[src/rtl/bitcount_pkg.sv]
// rtl/bitcount_pkg.sv - shared constants and gray encoder for param_bitcount
package bitcount_pkg;

  localparam logic DIR_UP   = 1'b0;
  localparam logic DIR_DOWN = 1'b1;

  // Fixed 64-bit encoder; callers cast to their own width.
  function automatic logic [63:0] gray_encode(input logic [63:0] v);
    return v ^ (v >> 1);
  endfunction

endpackage

[src/rtl/bitcount_prescaler.sv]
// rtl/bitcount_prescaler.sv - enable-gated divider producing one step per PRESCALE enabled clocks
module bitcount_prescaler #(
  parameter int PRESCALE = 1
) (
  input  logic clk,
  input  logic rst,
  input  logic en,
  input  logic clr,
  output logic step
);

  localparam int CW = (PRESCALE > 1) ? $clog2(PRESCALE) : 1;
  localparam logic [CW-1:0] LAST = CW'(PRESCALE - 1);

  logic [CW-1:0] cnt;

  // With PRESCALE=1 the phase stays at 0 and step collapses to en.
  assign step = en && (cnt == LAST);

  always_ff @(posedge clk or negedge rst) begin
    if (!rst) begin
      cnt <= '0;
    end else if (clr) begin
      cnt <= '0;
    end else if (en) begin
      if (cnt == LAST) cnt <= '0;
      else             cnt <= cnt + CW'(1);
    end
  end

endmodule

[src/rtl/param_bitcount.sv]
// rtl/param_bitcount.sv - up/down modulo counter with load, clear, prescaler, tc and ovf
// Optional gray output when PARAM_BITCOUNT_GRAY_EN is defined.
module param_bitcount
  import bitcount_pkg::*;
#(
  parameter int WIDTH    = 4,
  parameter int MAX      = 2**WIDTH - 1,
  parameter int PRESCALE = 1
) (
  input  logic             clk,
  input  logic             rst,
  input  logic             en,
  input  logic             dir,
  input  logic             clear,
  input  logic             load,
  input  logic [WIDTH-1:0] load_val,
  output logic [WIDTH-1:0] out,
  output logic             tc,
`ifdef PARAM_BITCOUNT_GRAY_EN
  output logic [WIDTH-1:0] gray,
`endif
  output logic             ovf
);

  localparam logic [WIDTH-1:0] MAX_V = WIDTH'(MAX);

  logic             step;
  logic [WIDTH-1:0] out_next;
  logic             tc_next;
  logic             ovf_next;

  bitcount_prescaler #(.PRESCALE(PRESCALE)) u_prescaler (
    .clk  (clk),
    .rst  (rst),
    .en   (en),
    .clr  (clear | load),
    .step (step)
  );

  always_comb begin
    out_next = out;
    tc_next  = 1'b0;
    ovf_next = ovf;
    if (clear) begin
      out_next = '0;
      ovf_next = 1'b0;
    end else if (load) begin
      out_next = (load_val > MAX_V) ? MAX_V : load_val;
    end else if (step) begin
      if (dir == DIR_UP) begin
        if (out == MAX_V) begin
          out_next = '0;
          tc_next  = 1'b1;
          ovf_next = 1'b1;
        end else begin
          out_next = out + WIDTH'(1);
        end
      end else begin
        if (out == '0) begin
          out_next = MAX_V;
          tc_next  = 1'b1;
          ovf_next = 1'b1;
        end else begin
          out_next = out - WIDTH'(1);
        end
      end
    end
  end

  always_ff @(posedge clk or negedge rst) begin
    if (!rst) begin
      out <= '0;
      tc  <= 1'b0;
      ovf <= 1'b0;
    end else begin
      out <= out_next;
      tc  <= tc_next;
      ovf <= ovf_next;
    end
  end

`ifdef PARAM_BITCOUNT_GRAY_EN
  // Encoded from out_next so gray and out change on the same edge.
  always_ff @(posedge clk or negedge rst) begin
    if (!rst) gray <= '0;
    else      gray <= WIDTH'(gray_encode(64'(out_next)));
  end
`endif

endmodule

[config.mk]
export PLATFORM = ihp-sg13g2
export DESIGN_NAME = param_bitcount
export DESIGN_NICKNAME = d
export VERILOG_FILES = /design/src/rtl/bitcount_pkg.sv /design/src/rtl/bitcount_prescaler.sv /design/src/rtl/param_bitcount.sv
export SDC_FILE = /design/constraint.sdc
export NUM_CORES = 1
export LEC_CHECK = 0
export ABC_AREA = 0
export CORE_AREA = 20 20 83 86
export CTS_CLUSTER_DIAMETER = 150
export DETAILED_ROUTE_END_ITERATION = 10
export DIE_AREA = 0 0 103 106
export DONT_BUFFER_PORTS = 1
export GPL_TIMING_DRIVEN = 0
export PLACE_DENSITY = 0.37
export SYNTH_ARGS = -nofsm -noshare
export SYNTH_HDL_FRONTEND = slang
export SYNTH_SLANG_ARGS = --single-unit
[constraint.sdc]
create_clock -name clk -period 1.2 [get_ports clk]
set_clock_uncertainty 0.2 [all_clocks]
set_input_delay 0.24 -clock clk [delete_from_list [all_inputs] [get_ports clk]]
set_output_delay 0.24 -clock clk [all_outputs]
set_load 0.02 [all_outputs]
# Yosys cells after proc, flatten, opt, wreduce, memory -nomap -nowiden
# Cells that the tools add are included.
# op_classes
add_sub_neg,3
eq_ne,3
n_mux,21
bitwise,2
n_reduce_logical,7
# ops
op,n
2-to-1 mux 4 bit,6
2-to-1 mux 1 bit,15
nonzero test 3 bit,2
adder 4 x 1 -> 4 bit (second input constant),1
== test 4 bit (second input constant),1
logical NOT 4 bit,1
AND reduction 4 bit,1
nonzero test 2 bit,2
subtractor 4 x 1 -> 4 bit (second input constant),1
inequality test 3 x 1 -> 1 bit (second input constant),1
inequality test 2 bit (second input constant),1
adder 1 bit (second input constant),1
logical AND 1 bit,1
NOT 1 bit,1
OR 1 bit,1
# word_totals
ff_bits,7
out_inout_bits,6

# Longest topological paths before layout
# Gate-level depths: netlist (run 1).
# logic_depth
word_depth,6
depth_mapped,4
mapped_depth_nobuf,4

# Modules after synthesis
# From an unflattened synthesis (run 1), not the netlist that was laid out.
# hier_totals
hier_cells,45
hier_area_um2,678.5
# modules_own_cells
module,instances,cells_each,area_each_um2,seq_area_each_um2
param_bitcount,1,44,671.2,293.9
bitcount_prescaler,1,1,7.3,0.0

# Worst setup path before layout (run 1)
# No wires, ideal clock.
# synth_timing
path_type,register -> register
start,register out[0]
end,register out[1]
setup_ns,0.123
arrival_ns,0.694
required_time_ns,0.877
setup_slack_ns,0.183
stages_incl_launch_ff,5
synth_period_minus_slack_ns,1.017
cell_sequence,dfrbpq_1 -> xor2_1 -> and3_1 -> o21ai_1 -> a21oi_1
# synth_between
elab_chain_cells,6
word_cells_on_any_way,10
cone_classes,add/sub (2); eq/ne (1); mux (6); reduce/logical (1)
# synth_lines
element,line,rtl
start: declaration,param_bitcount.sv:17,"output logic [WIDTH-1:0] out,"
start signal: assignment,param_bitcount.sv:76,out <= out_next;
"adder 4 x 1 -> 4 bit, or another cell as far along",param_bitcount.sv:56,out_next = out + WIDTH'(1);
"2-to-1 mux 4 bit, on equally long branches","param_bitcount.sv:51, param_bitcount.sv:59",
2-to-1 mux 4 bit *,param_bitcount.sv:50,if (dir == DIR_UP) begin
2-to-1 mux 4 bit *,param_bitcount.sv:49,end else if (step) begin
2-to-1 mux 4 bit *,param_bitcount.sv:47,end else if (load) begin
2-to-1 mux 4 bit *,param_bitcount.sv:44,if (clear) begin
# Mark *: on every way between the ends. The rest lies on a longest branch, timed or not. The select of a mux whose other input is x is not followed.
# A chain may end at the register's enable or synchronous reset.

# Worst setup path in the final report (run 1)
# layout_timing
start,register out[1]
end,register out[3]
# Same word-level chain as after synthesis.

==> key figures, run 1 <==
Run status
  – Status: complete, no violations

Route
  – DRT iter0 DRCs: 11
  – Wl on Metal2: 842 um
  – Vias per cell: 6.373
  – WL/cell: 29.00 um
  – Metal3 wire length: 636 um
  – Pre-antenna DRT Iters: 2
  – Post-route DRC: 0
  – Post-DRT Antenna Nets: 0
  – DR vias: 325
  – Uppermost layer routed: Metal3
  – Final wirelength: 1479 um
  – WL Metal4: 0 um

Clock tree
  – H-tree depth: 1
  – TritonCTS clock tree: built
  – Clk slew on worst S/H paths: 40 ps
  – Clock Sink Count: 6
  – Worst skew pair latency: 140 ps
  – Total CTS buffers: 3
  – Root Buffer: buf_2
  – Clock buffer depth: 2

STA
  – Hold WS: 4.433 ps
  – Relative slew slack: 0.9269
  – # setup viols final: 0
  – Actual slew at the worst max-slew pin: 183.4 ps
  – Final Hold Viols: 0
  – Max-fanout violation count: 0
  – FMAX: 930.5 MHz
  – Period utilization: 0.8956
  – Final Max Slew Viols: 0
  – Tmin final: 1075 ps
  – Setup_tns: 0 ps
  – RSZ-0062 raised after global routing: no

Setup path
  – Startpoint Class: flop
  – Worst r2r src: out[1]$_DFFE_PN0P_
  – RR Endpoint: out[3]$_DFFE_PN0P_
  – CP Capture Type: flop
  – Type of the worst setup path: flop to flop
  – Data required, critical path: 1020 ps
  – Critical path peak fanout: 4
  – FF-to-FF path depth: 4
  – Arrival time at the worst endpoint: 900 ps
  – R2R Setup Slk: 130 ps

Yosys
  – Syn. warnings: 1
  – Ys flop type: dfrbpq_1
  – Register area share after synthesis: 0.4451
  – #FFs+latches synth: 6
  – Post-synthesis cell type count: 18
  – Syn_nets: 53
  – Synth Cell Area: 660.4 sq um
  – Post-synth top cells: dfrbpq_1, a21oi_1
  – Post-Synthesis Cells: 43
  – Synth area leaders: dfrbpq_1, nor2b_2, a21oi_1, a22oi_1, xor2_1
  – Mapped Avg Cell Area: 15.36 sq um
  – Synth area leader: dfrbpq_1
  – Top-count cell post-synth: dfrbpq_1
  – Top cell type's share of synthesized area: 0.4451

Floorplan
  – Core area: 3774 sq um
  – Io pins: 16
  – DIE WIDTH: 103 um
  – Tap Count: 0
  – # rows: 16
  – Initial core utilization: 0.1750
  – Die area: 10,920 sq um
  – Die Ht: 106 um

Hold path
  – WHS Path Cells: 2
  – Hold crit path type: input pin to flop
  – Hold path endpoint: out[1]$_DFFE_PN0P_
  – Hold Startpoint: load

Power and ir drop
  – Leakage: 0.1877 uW
  – Worst vdd ir: 3548 uV
  – Power per cell area: 581.9 nW/um^2

GRT
  – Grt ovf: 0
  – GRT Total Usage: 0.02071
  – Initial antenna violation count: 0
  – Vias in the first global route: 366
  – First-pass GRT wire length: 2332 um
  – Largest net degree at the start of global routing: 9

Placed design
  – Hpwl dp: 1205 um
  – Buffers on Ports: 0
  – Placed inst area: 660.4 sq um
  – GP Congestion: 0.4653

Finish
  – Fin area: 771.1 sq um
  – Final Core Density: 0.2043
  – Share of layout cells above drive strength 1: 0.1569
  – Number of diodes: 0
  – Area Growth Syn to Fin: 16.76%
  – Nets: 63

Flow run
  – Number of max-cap violations: 0
-- placed cells by master (no fill, tap or decap) --
cell and n:
mux2_1 1, a22oi_1 3, nand3b_1 2, and3_1 1
and2_1 2, a21o_1 1, nor2_2 1, dlygate4sd3_1 5
dfrbpq_2 1, xor2_1 2, a21oi_1 4, nand2b_1 1
nor2b_1 1, dfrbpq_1 5, nand3_1 3, inv_1 3
nor2_1 3, o21ai_1 3, nor2b_2 3, nand2_1 3
buf_2 3
-- worst max path at each step --
stage,endpoint,startpoint
2_1_floorplan,out[1]$_DFFE_PN0P_,out[0]$_DFFE_PN0P_
3_3_place_gp,out[1]$_DFFE_PN0P_,out[0]$_DFFE_PN0P_
3_5_place_dp,out[1]$_DFFE_PN0P_,out[0]$_DFFE_PN0P_
4_1_cts,out[1]$_DFFE_PN0P_,out[0]$_DFFE_PN0P_
5_1_grt,out[3]$_DFFE_PN0P_,out[1]$_DFFE_PN0P_
6_report,out[3]$_DFFE_PN0P_,out[1]$_DFFE_PN0P_
-- cell type report --
class                   instances  area (sq um)
clock buffers                   3         27.22
flip-flops and latches          6         295.7
repair buffers                  5         81.65
inverters                       3         16.33
fillers                       283          3003
multi-input cells              34         350.2
-- state kept, by name (all words and copies together) (netlist names) --
| name | cells |
|---|---|
| out | 4 |
| ovf | 1 |
| tc | 1 |
-- what timing repair did --
action	CTS	global route
setup buffers	0	0
gates resized for setup	0	1
setup endpoints to repair	0	1
hold buffers	5	0
hold endpoints to repair	8	0
-- metrics by stage --
stage                     setup WS [ps]  cells  total power, uW
after CTS                         68.36     51            452.9
after global placement            79.03     43            347.5
after global routing              60.92     51            472.1
after detailed placement          86.73     43            347.6
final                             125.3     51            448.7
after floorplan                   183.4     43            337.8
-- report_power, final --
| group | total (uW) | switching (uW) | internal, uW |
|---|---|---|---|
| Combinational | 52.1 | 20.6 | 31.4 |
| Clock | 91.9 | 42.7 | 49.0 |
| Sequential | 305 | 18.9 | 286 |
| Total | 449 | 82.2 | 366 |
-- cell families after synthesis --
logic type | synth area share
and+or+nand+nor | 0.2940
muxes | 0.02748
xor gates and xnor gates | 0.04396
DFF | 0.4451
buffers and inverters | 0.02473
AOI/OAI and AO/OA | 0.1647
-- worst max-delay path: stages, from the launching register on --
cell and delay [ps]:
dfrbpq_1 280, nor2b_2 170, a22oi_1 90, mux2_1 150, nand3_1 60
-- metal layers --
metal	track usage	vias to the layer above
Metal2	0.05287	156
Metal4	0	0
Metal1	-	169
Metal5	0	-
Metal3	0.03292	0
(Power assumes the default switching activity.)
==> run 2, diff against run 1 <==
--- a/config.mk
+++ b/config.mk
@@ -6,13 +6,15 @@
 export NUM_CORES = 1
 export LEC_CHECK = 0
 export ABC_AREA = 0
+export CELL_PAD_IN_SITES_DETAIL_PLACEMENT = 1
+export CELL_PAD_IN_SITES_GLOBAL_PLACEMENT = 1
 export CORE_AREA = 20 20 83 86
 export CTS_CLUSTER_DIAMETER = 150
 export DETAILED_ROUTE_END_ITERATION = 10
 export DIE_AREA = 0 0 103 106
 export DONT_BUFFER_PORTS = 1
 export GPL_TIMING_DRIVEN = 0
-export PLACE_DENSITY = 0.37
+export PLACE_DENSITY = 0.45
 export SYNTH_ARGS = -nofsm -noshare
 export SYNTH_HDL_FRONTEND = slang
 export SYNTH_SLANG_ARGS = --single-unit
==> constraint.sdc (replaced) <==
create_clock -name clk -period 0.9 [get_ports clk]
set_clock_uncertainty 0.2 [all_clocks]
set_input_delay 0.18 -clock clk [delete_from_list [all_inputs] [get_ports clk]]
set_output_delay 0.18 -clock clk [all_outputs]
set_load 0.02 [all_outputs]
==> key figures, run 2 (synthesis results as in run 1) <==
Power and ir drop
  – Total power: 612.6 uW (+37%)
  – Leakage: 0.1855 uW (-1.2%)
  – Worst vdd ir: 1279 uV (-64%)
  – Power per cell area: 803.9 nW/um^2 (+38%)

Setup path
  – Startpoint Class: flop
  – Data required, critical path: 720 ps (-300 ps)
  – CP Capture Type: flop
  – Arrival time at the worst endpoint: 840 ps (-60 ps)
  – Critical path peak fanout: 8 (+4)
  – Type of the worst setup path: flop to flop

Floorplan
  – Io pins: 16 (unchanged)
  – Initial core utilization: 0.1750 (unchanged)
  – DIE WIDTH: 103 um (unchanged)
  – Core area: 3774 sq um (unchanged)
  – Die Ht: 106 um (unchanged)
  – Die area: 10,920 sq um (unchanged)
  – Tap Count: 0 (unchanged)
  – # rows: 16 (unchanged)

Placed design
  – Hpwl dp: 1230 um (+2.2%)
  – Buffers on Ports: 0 (unchanged)
  – GP Congestion: 0.5087 (+9.3%)
  – Placed inst area: 665.9 sq um (+0.82%)
  – Pre-CTS WS: -106.7 ps (-193.5 ps)

Run status
  – Failing checks: negative hold slack, negative setup slack
  – Status: finished, violations left

Hold path
  – Hold crit path type: input pin to flop

STA
  – Relative slew slack: 0.9324 (+0.005506)
  – Tmin final: 1018 ps (-56.91 ps)
  – Final Max Slew Viols: 0 (unchanged)
  – RSZ-0062 raised after global routing: yes
  – Fin worst setup slack: -117.8 ps (-243.1 ps)
  – # setup viols final: 5 (+5)
  – Hold WS: -112.0 ps (-116.4 ps)
  – Actual slew at the worst max-slew pin: 169.6 ps (-13.80 ps)
  – FMAX: 982.5 MHz (+5.6%)
  – Period utilization: 1.131 (+0.2353)
  – Max-fanout violation count: 0 (unchanged)
  – Final Hold Viols: 5 (+5)

Clock tree
  – Total CTS buffers: 3 (unchanged)
  – Root Buffer: buf_2
  – TritonCTS clock tree: built
  – H-tree depth: 1 (unchanged)
  – Clk slew on worst S/H paths: 40 ps (about the same)
  – Clock buffer depth: 2 (unchanged)
  – Worst skew pair latency: 140 ps (about the same)
  – CTS Hold Bufs: 3 (-2)
  – Clock Sink Count: 6 (unchanged)

Route
  – Post-DRT Antenna Nets: 0 (unchanged)
  – Wl on Metal2: 596 um (-29%)
  – Metal3 wire length: 873 um (+37%)
  – DRT iter0 DRCs: 22 (+11)
  – Post-route DRC: 0 (unchanged)
  – Vias per cell: 6.314 (-0.92%)
  – Pre-antenna DRT Iters: 2 (unchanged)
  – WL/cell: 28.80 um (-0.68%)
  – WL Metal4: 0 um (unchanged)
  – DR vias: 322 (-0.92%)
  – Final wirelength: 1469 um (-0.68%)

GRT
  – GRT Total Usage: 0.01936 (-0.001349)
  – First-pass GRT wire length: 2203 um (-5.5%)
  – Largest net degree at the start of global routing: 9 (unchanged)
  – Grt ovf: 0 (unchanged)
  – Vias in the first global route: 354 (-3.3%)
  – Initial antenna violation count: 0 (unchanged)

Finish
  – Fin area: 762.0 sq um (-1.2%)
  – Max FFs per register: 4 (unchanged)
  – Number of diodes: 0 (unchanged)
  – Top Registers: out x4, ovf x1, tc x1
  – Fill count: 292 (+3.2%)
  – Area Growth Syn to Fin: 15.38%
  – Final Core Density: 0.2019 (-0.002404)
  – Most frequent cells in the layout: a21oi_1, dfrbpq_2
  – Top reg by flops: out
  – Nets: 62 (-1.6%)
  – Share of layout cells above drive strength 1: 0.2353 (+0.07843)

Flow run
  – Number of max-cap violations: 0 (unchanged)
==> run 2: cell types whose count changed in the layout (fill, tap and decap cells not counted) <==
cell,previous run,this run
dlygate4sd3_1,5,3
buf_1,0,2
dfrbpq_2,1,4
nor2_2,1,2
nor2_1,3,2
dfrbpq_1,5,2
==> run 2: final cells by class <==
class	count	area [sq um]	share of cell area
multi-input combinational	34	353.8	0.4643
timing repair buffer	4	56.25	0.07381
clock buffer	4	34.47	0.04524
inverter	3	16.33	0.02143
sequential	6	301.2	0.3952
==> run 2: path summary, 6_finish.rpt <==
kind / startpoint / end / slack (ps) / cells past startpoint
max reg2reg: out[0]$_DFFE_PN0P_ / out[1]$_DFFE_PN0P_ / -120 / 4
min in group asynchronous: rst / out[3]$_DFFE_PN0P_ / 440 / 1
min reg2reg: ovf$_DFFE_PN0P_ / ovf$_DFFE_PN0P_ / 190 / 1
max in group asynchronous: rst / out[1]$_DFFE_PN0P_ / 40 / 1
min: clear / out[0]$_DFFE_PN0P_ / -110 / 1
max: out[0]$_DFFE_PN0P_ / out[1]$_DFFE_PN0P_ / -120 / 4
==> run 2: critical path, cell delays in order, from the launching register on <==
cell and delay [ps]:
dfrbpq_2 260, xor2_1 150, and3_1 140, o21ai_1 70, a21oi_1 80
==> run 2: what timing repair did <==
action	CTS	global route
pin swaps	4	3
gates resized for setup	2	0
setup buffers	0	1
endpoints found under the setup margin	5	6
hold endpoints to repair	11	4
==> run 2: routing by layer <==
layer   up-vias  share of wire  global-route usage
Metal1      168              -                   -
Metal2      154           0.41             0.04092
Metal3        0           0.59             0.03687
Metal4        0              0                   0
Metal5        -              0                   0
==> run 2: where the power goes <==
part	switching, uW	internal (uW)
registers	24.7	385
clock network	59.3	77.8
logic	28.3	37.8
total	112	500
==> run 2: per-stage QoR <==
step | TNS, ps | instances | hold WS (ps)
floorplan | -64.51 | 43 | 32.68
detailed placement | -377.0 | 43 | 37.19
CTS | -369.1 | 50 | -112.6
global route | -697.7 | 51 | -117.5
global placement | -377.3 | 43 | 37.29
finish | -387.7 | 51 | -112.0
==> run 3, diff against run 2 <==
--- a/config.mk
+++ b/config.mk
@@ -8,10 +8,10 @@
 export ABC_AREA = 0
 export CELL_PAD_IN_SITES_DETAIL_PLACEMENT = 1
 export CELL_PAD_IN_SITES_GLOBAL_PLACEMENT = 1
-export CORE_AREA = 20 20 83 86
+export CORE_AREA = 25 25 88 91
 export CTS_CLUSTER_DIAMETER = 150
 export DETAILED_ROUTE_END_ITERATION = 10
-export DIE_AREA = 0 0 103 106
+export DIE_AREA = 0 0 113 116
 export DONT_BUFFER_PORTS = 1
 export GPL_TIMING_DRIVEN = 0
 export PLACE_DENSITY = 0.45
==> key figures, run 3 (synthesis results as in run 1) <==
Setup path
  – FF-to-FF path depth: 4 (unchanged)
  – Worst r2r src: out[0]$_DFFE_PN0P_
  – CP Cell Sequence: xor2_1, and3_1, o21ai_1, a21oi_1
  – Crit path max-delay family: flip-flops
  – Buf+Inv Stages, Crit Path: 0 (unchanged)
  – Worst path max stage delay: 270 ps (about the same)
  – Levels on crit path: 4 (unchanged)
  – Critical path peak fanout: 8 (unchanged)
  – Slowest-stage cell, CP: dfrbpq_2
  – Startpoint Class: flop
  – RR Endpoint: out[1]$_DFFE_PN0P_
  – Data required, critical path: 720 ps (about the same)
  – Type of the worst setup path: flop to flop
  – CP Capture Type: flop
  – R2R Setup Slk: -110 ps (about the same)
  – Arrival time at the worst endpoint: 830 ps (about the same)

Clock tree
  – Root Buffer: buf_2
  – Worst skew pair latency: 150 ps (about the same)
  – H-tree depth: 1 (unchanged)
  – Post-CTS Setup Bufs: 0 (unchanged)
  – CTS Hold Bufs: 4 (+1)
  – Clk slew on worst S/H paths: 40 ps (about the same)
  – TritonCTS clock tree: built
  – Total CTS buffers: 3 (unchanged)
  – Clock Sink Count: 6 (unchanged)
  – Clock buffer depth: 2 (unchanged)

Run status
  – Status: finished, violations left
  – Failing checks: negative hold slack, negative setup slack

Finish
  – Fill count: 307 (+5.1%)
  – Nets: 62 (unchanged)
  – Top Registers: out x4, ovf x1, tc x1
  – Post-Layout Cell Count: 51 (unchanged)
  – Max FFs per register: 4 (unchanged)
  – Number of diodes: 0 (unchanged)
  – Area Growth Syn to Fin: 16.76%
  – Most frequent cells in the layout: a21oi_1, dlygate4sd3_1, dfrbpq_2
  – Share of layout cells above drive strength 1: 0.2353 (unchanged)
  – Top reg by flops: out
  – Fin area: 771.1 sq um (+1.2%)

Route
  – Post-DRT Antenna Nets: 0 (unchanged)
  – DR vias: 301 (-6.5%)
  – WL/cell: 31.98 um (+11%)
  – DRT iter0 DRCs: 5 (-77%)
  – Final wirelength: 1631 um (+11%)
  – Post-route DRC: 0 (unchanged)
  – Vias per cell: 5.902 (-6.5%)
  – Pre-antenna DRT Iters: 3 (+1)

Placed design
  – Placed inst area: 665.9 sq um (unchanged)
  – Buffers on Ports: 0 (unchanged)
  – GP Congestion: 0.4809 (-5.5%)
  – # placed instances: 43 (unchanged)

STA
  – Relative slew slack: 0.9329 (about the same)
  – Fin worst setup slack: -108.5 ps (+9.334 ps)
  – Hold WS: -115.1 ps (-3.109 ps)
  – FMAX: 991.6 MHz (+0.93%)
  – Actual slew at the worst max-slew pin: 168.2 ps (-1.443 ps)
  – Final Max Slew Viols: 0 (unchanged)
  – Max-fanout violation count: 0 (unchanged)
  – # setup viols final: 5 (unchanged)
  – Period utilization: 1.121 (-0.01037)
  – Final Hold Viols: 5 (unchanged)
  – RSZ-0062 raised after global routing: yes
  – Tmin final: 1008 ps (-9.334 ps)

Hold path
  – Hold path endpoint: out[1]$_DFFE_PN0P_
  – WHS Path Cells: 1 (unchanged)
  – Hold Startpoint: clear
  – Hold crit path type: input pin to flop

GRT
  – Largest net degree at the start of global routing: 9 (unchanged)
  – Initial antenna violation count: 0 (unchanged)
  – GRT Total Usage: 0.01871 (-0.0006539)
  – Grt ovf: 0 (unchanged)
  – First-pass GRT wire length: 2505 um (+14%)
  – Vias in the first global route: 344 (-2.8%)

Flow run
  – Number of max-cap violations: 0 (unchanged)

Floorplan
  – Die Ht: 116 um (+9.4%)
  – Core area: 4010 sq um (+6.2%)
  – # rows: 17 (+1)
  – Initial core utilization: 0.1647 (-0.01029)
  – DIE WIDTH: 113 um (+9.7%)
  – Die area: 13,110 sq um (+20%)
  – Tap Count: 0 (unchanged)
  – Io pins: 16 (unchanged)

Power and ir drop
  – Worst vdd ir: 3628 uV (+180%)
  – Power per cell area: 802.3 nW/um^2 (-0.20%)
  – Leakage: 0.2008 uW (+8.3%)
==> run 3: layout make-up <==
type                            count  area (sq um)  share of cell area
Multi-Input combinational cell     34         353.8              0.4588
Clock buffer                        4         34.47             0.04471
Timing Repair Buffer                4         65.32             0.08471
Inverter                            3         16.33             0.02118
Sequential cell                     6         301.2              0.3906
==> run 3: layer usage <==
layer   up-vias  share of wire  GRT usage  wire (um)
Metal4        0              0          0          0
Metal5        -              0          0          0
Metal1      168              -          -          -
Metal3        0           0.48    0.03331        788
Metal2      133           0.52    0.04219        843
==> run 3: where the power goes <==
group / internal (uW) / switching (uW) / total (uW)
logic: 39.6 / 27.9 / 67.5
registers: 384 / 26.1 / 410
clock network: 77.9 / 62.6 / 141
==> run 3: through the flow <==
| step | setup TNS, ps | power [uW] | util | setup WS [ps] |
|---|---|---|---|---|
| detailed placement | -426.3 | 468.9 | 0.1661 | -112.2 |
| CTS | -405.9 | 626.9 | 0.1923 | -124.3 |
| floorplan | -64.51 | 453.6 | - | -32.77 |
| global placement | -414.6 | 468.2 | 0.1661 | -115.0 |
| global route | -608.7 | 649.7 | 0.1923 | -172.9 |
| finish | -341.4 | 618.7 | 0.1923 | -108.5 |
==> run 3: how the worst max path moves through the flow <==
| stage | slack (ps) | endpoint | start |
|---|---|---|---|
| final | -110 | out[1]$_DFFE_PN0P_ | out[0]$_DFFE_PN0P_ |
| after global routing | -170 | out[1]$_DFFE_PN0P_ | out[0]$_DFFE_PN0P_ |
| after CTS | -120 | out[1]$_DFFE_PN0P_ | out[0]$_DFFE_PN0P_ |
| after detailed placement | -110 | out[3]$_DFFE_PN0P_ | out[1]$_DFFE_PN0P_ |
| after global placement | -110 | out[3]$_DFFE_PN0P_ | out[1]$_DFFE_PN0P_ |
| after floorplan | -30 | out[3]$_DFFE_PN0P_ | out[0]$_DFFE_PN0P_ |
==> run 3: what timing repair did <==
item | 4_1_cts | 5_1_grt
endpoints found under the setup margin | 5 | 6
endpoints found under the hold margin | 11 | 5
gates cloned | 0 | 0
resized for setup | 2 | 0
pin swaps | 2 | 2
==> run 3: worst reg2reg max path, delay by kind of cell (launching register included) <==
kind	cells	stage delay (ps)
simple gates	1	140
xor+xnor	1	150
flops	1	270
compound gates	2	130
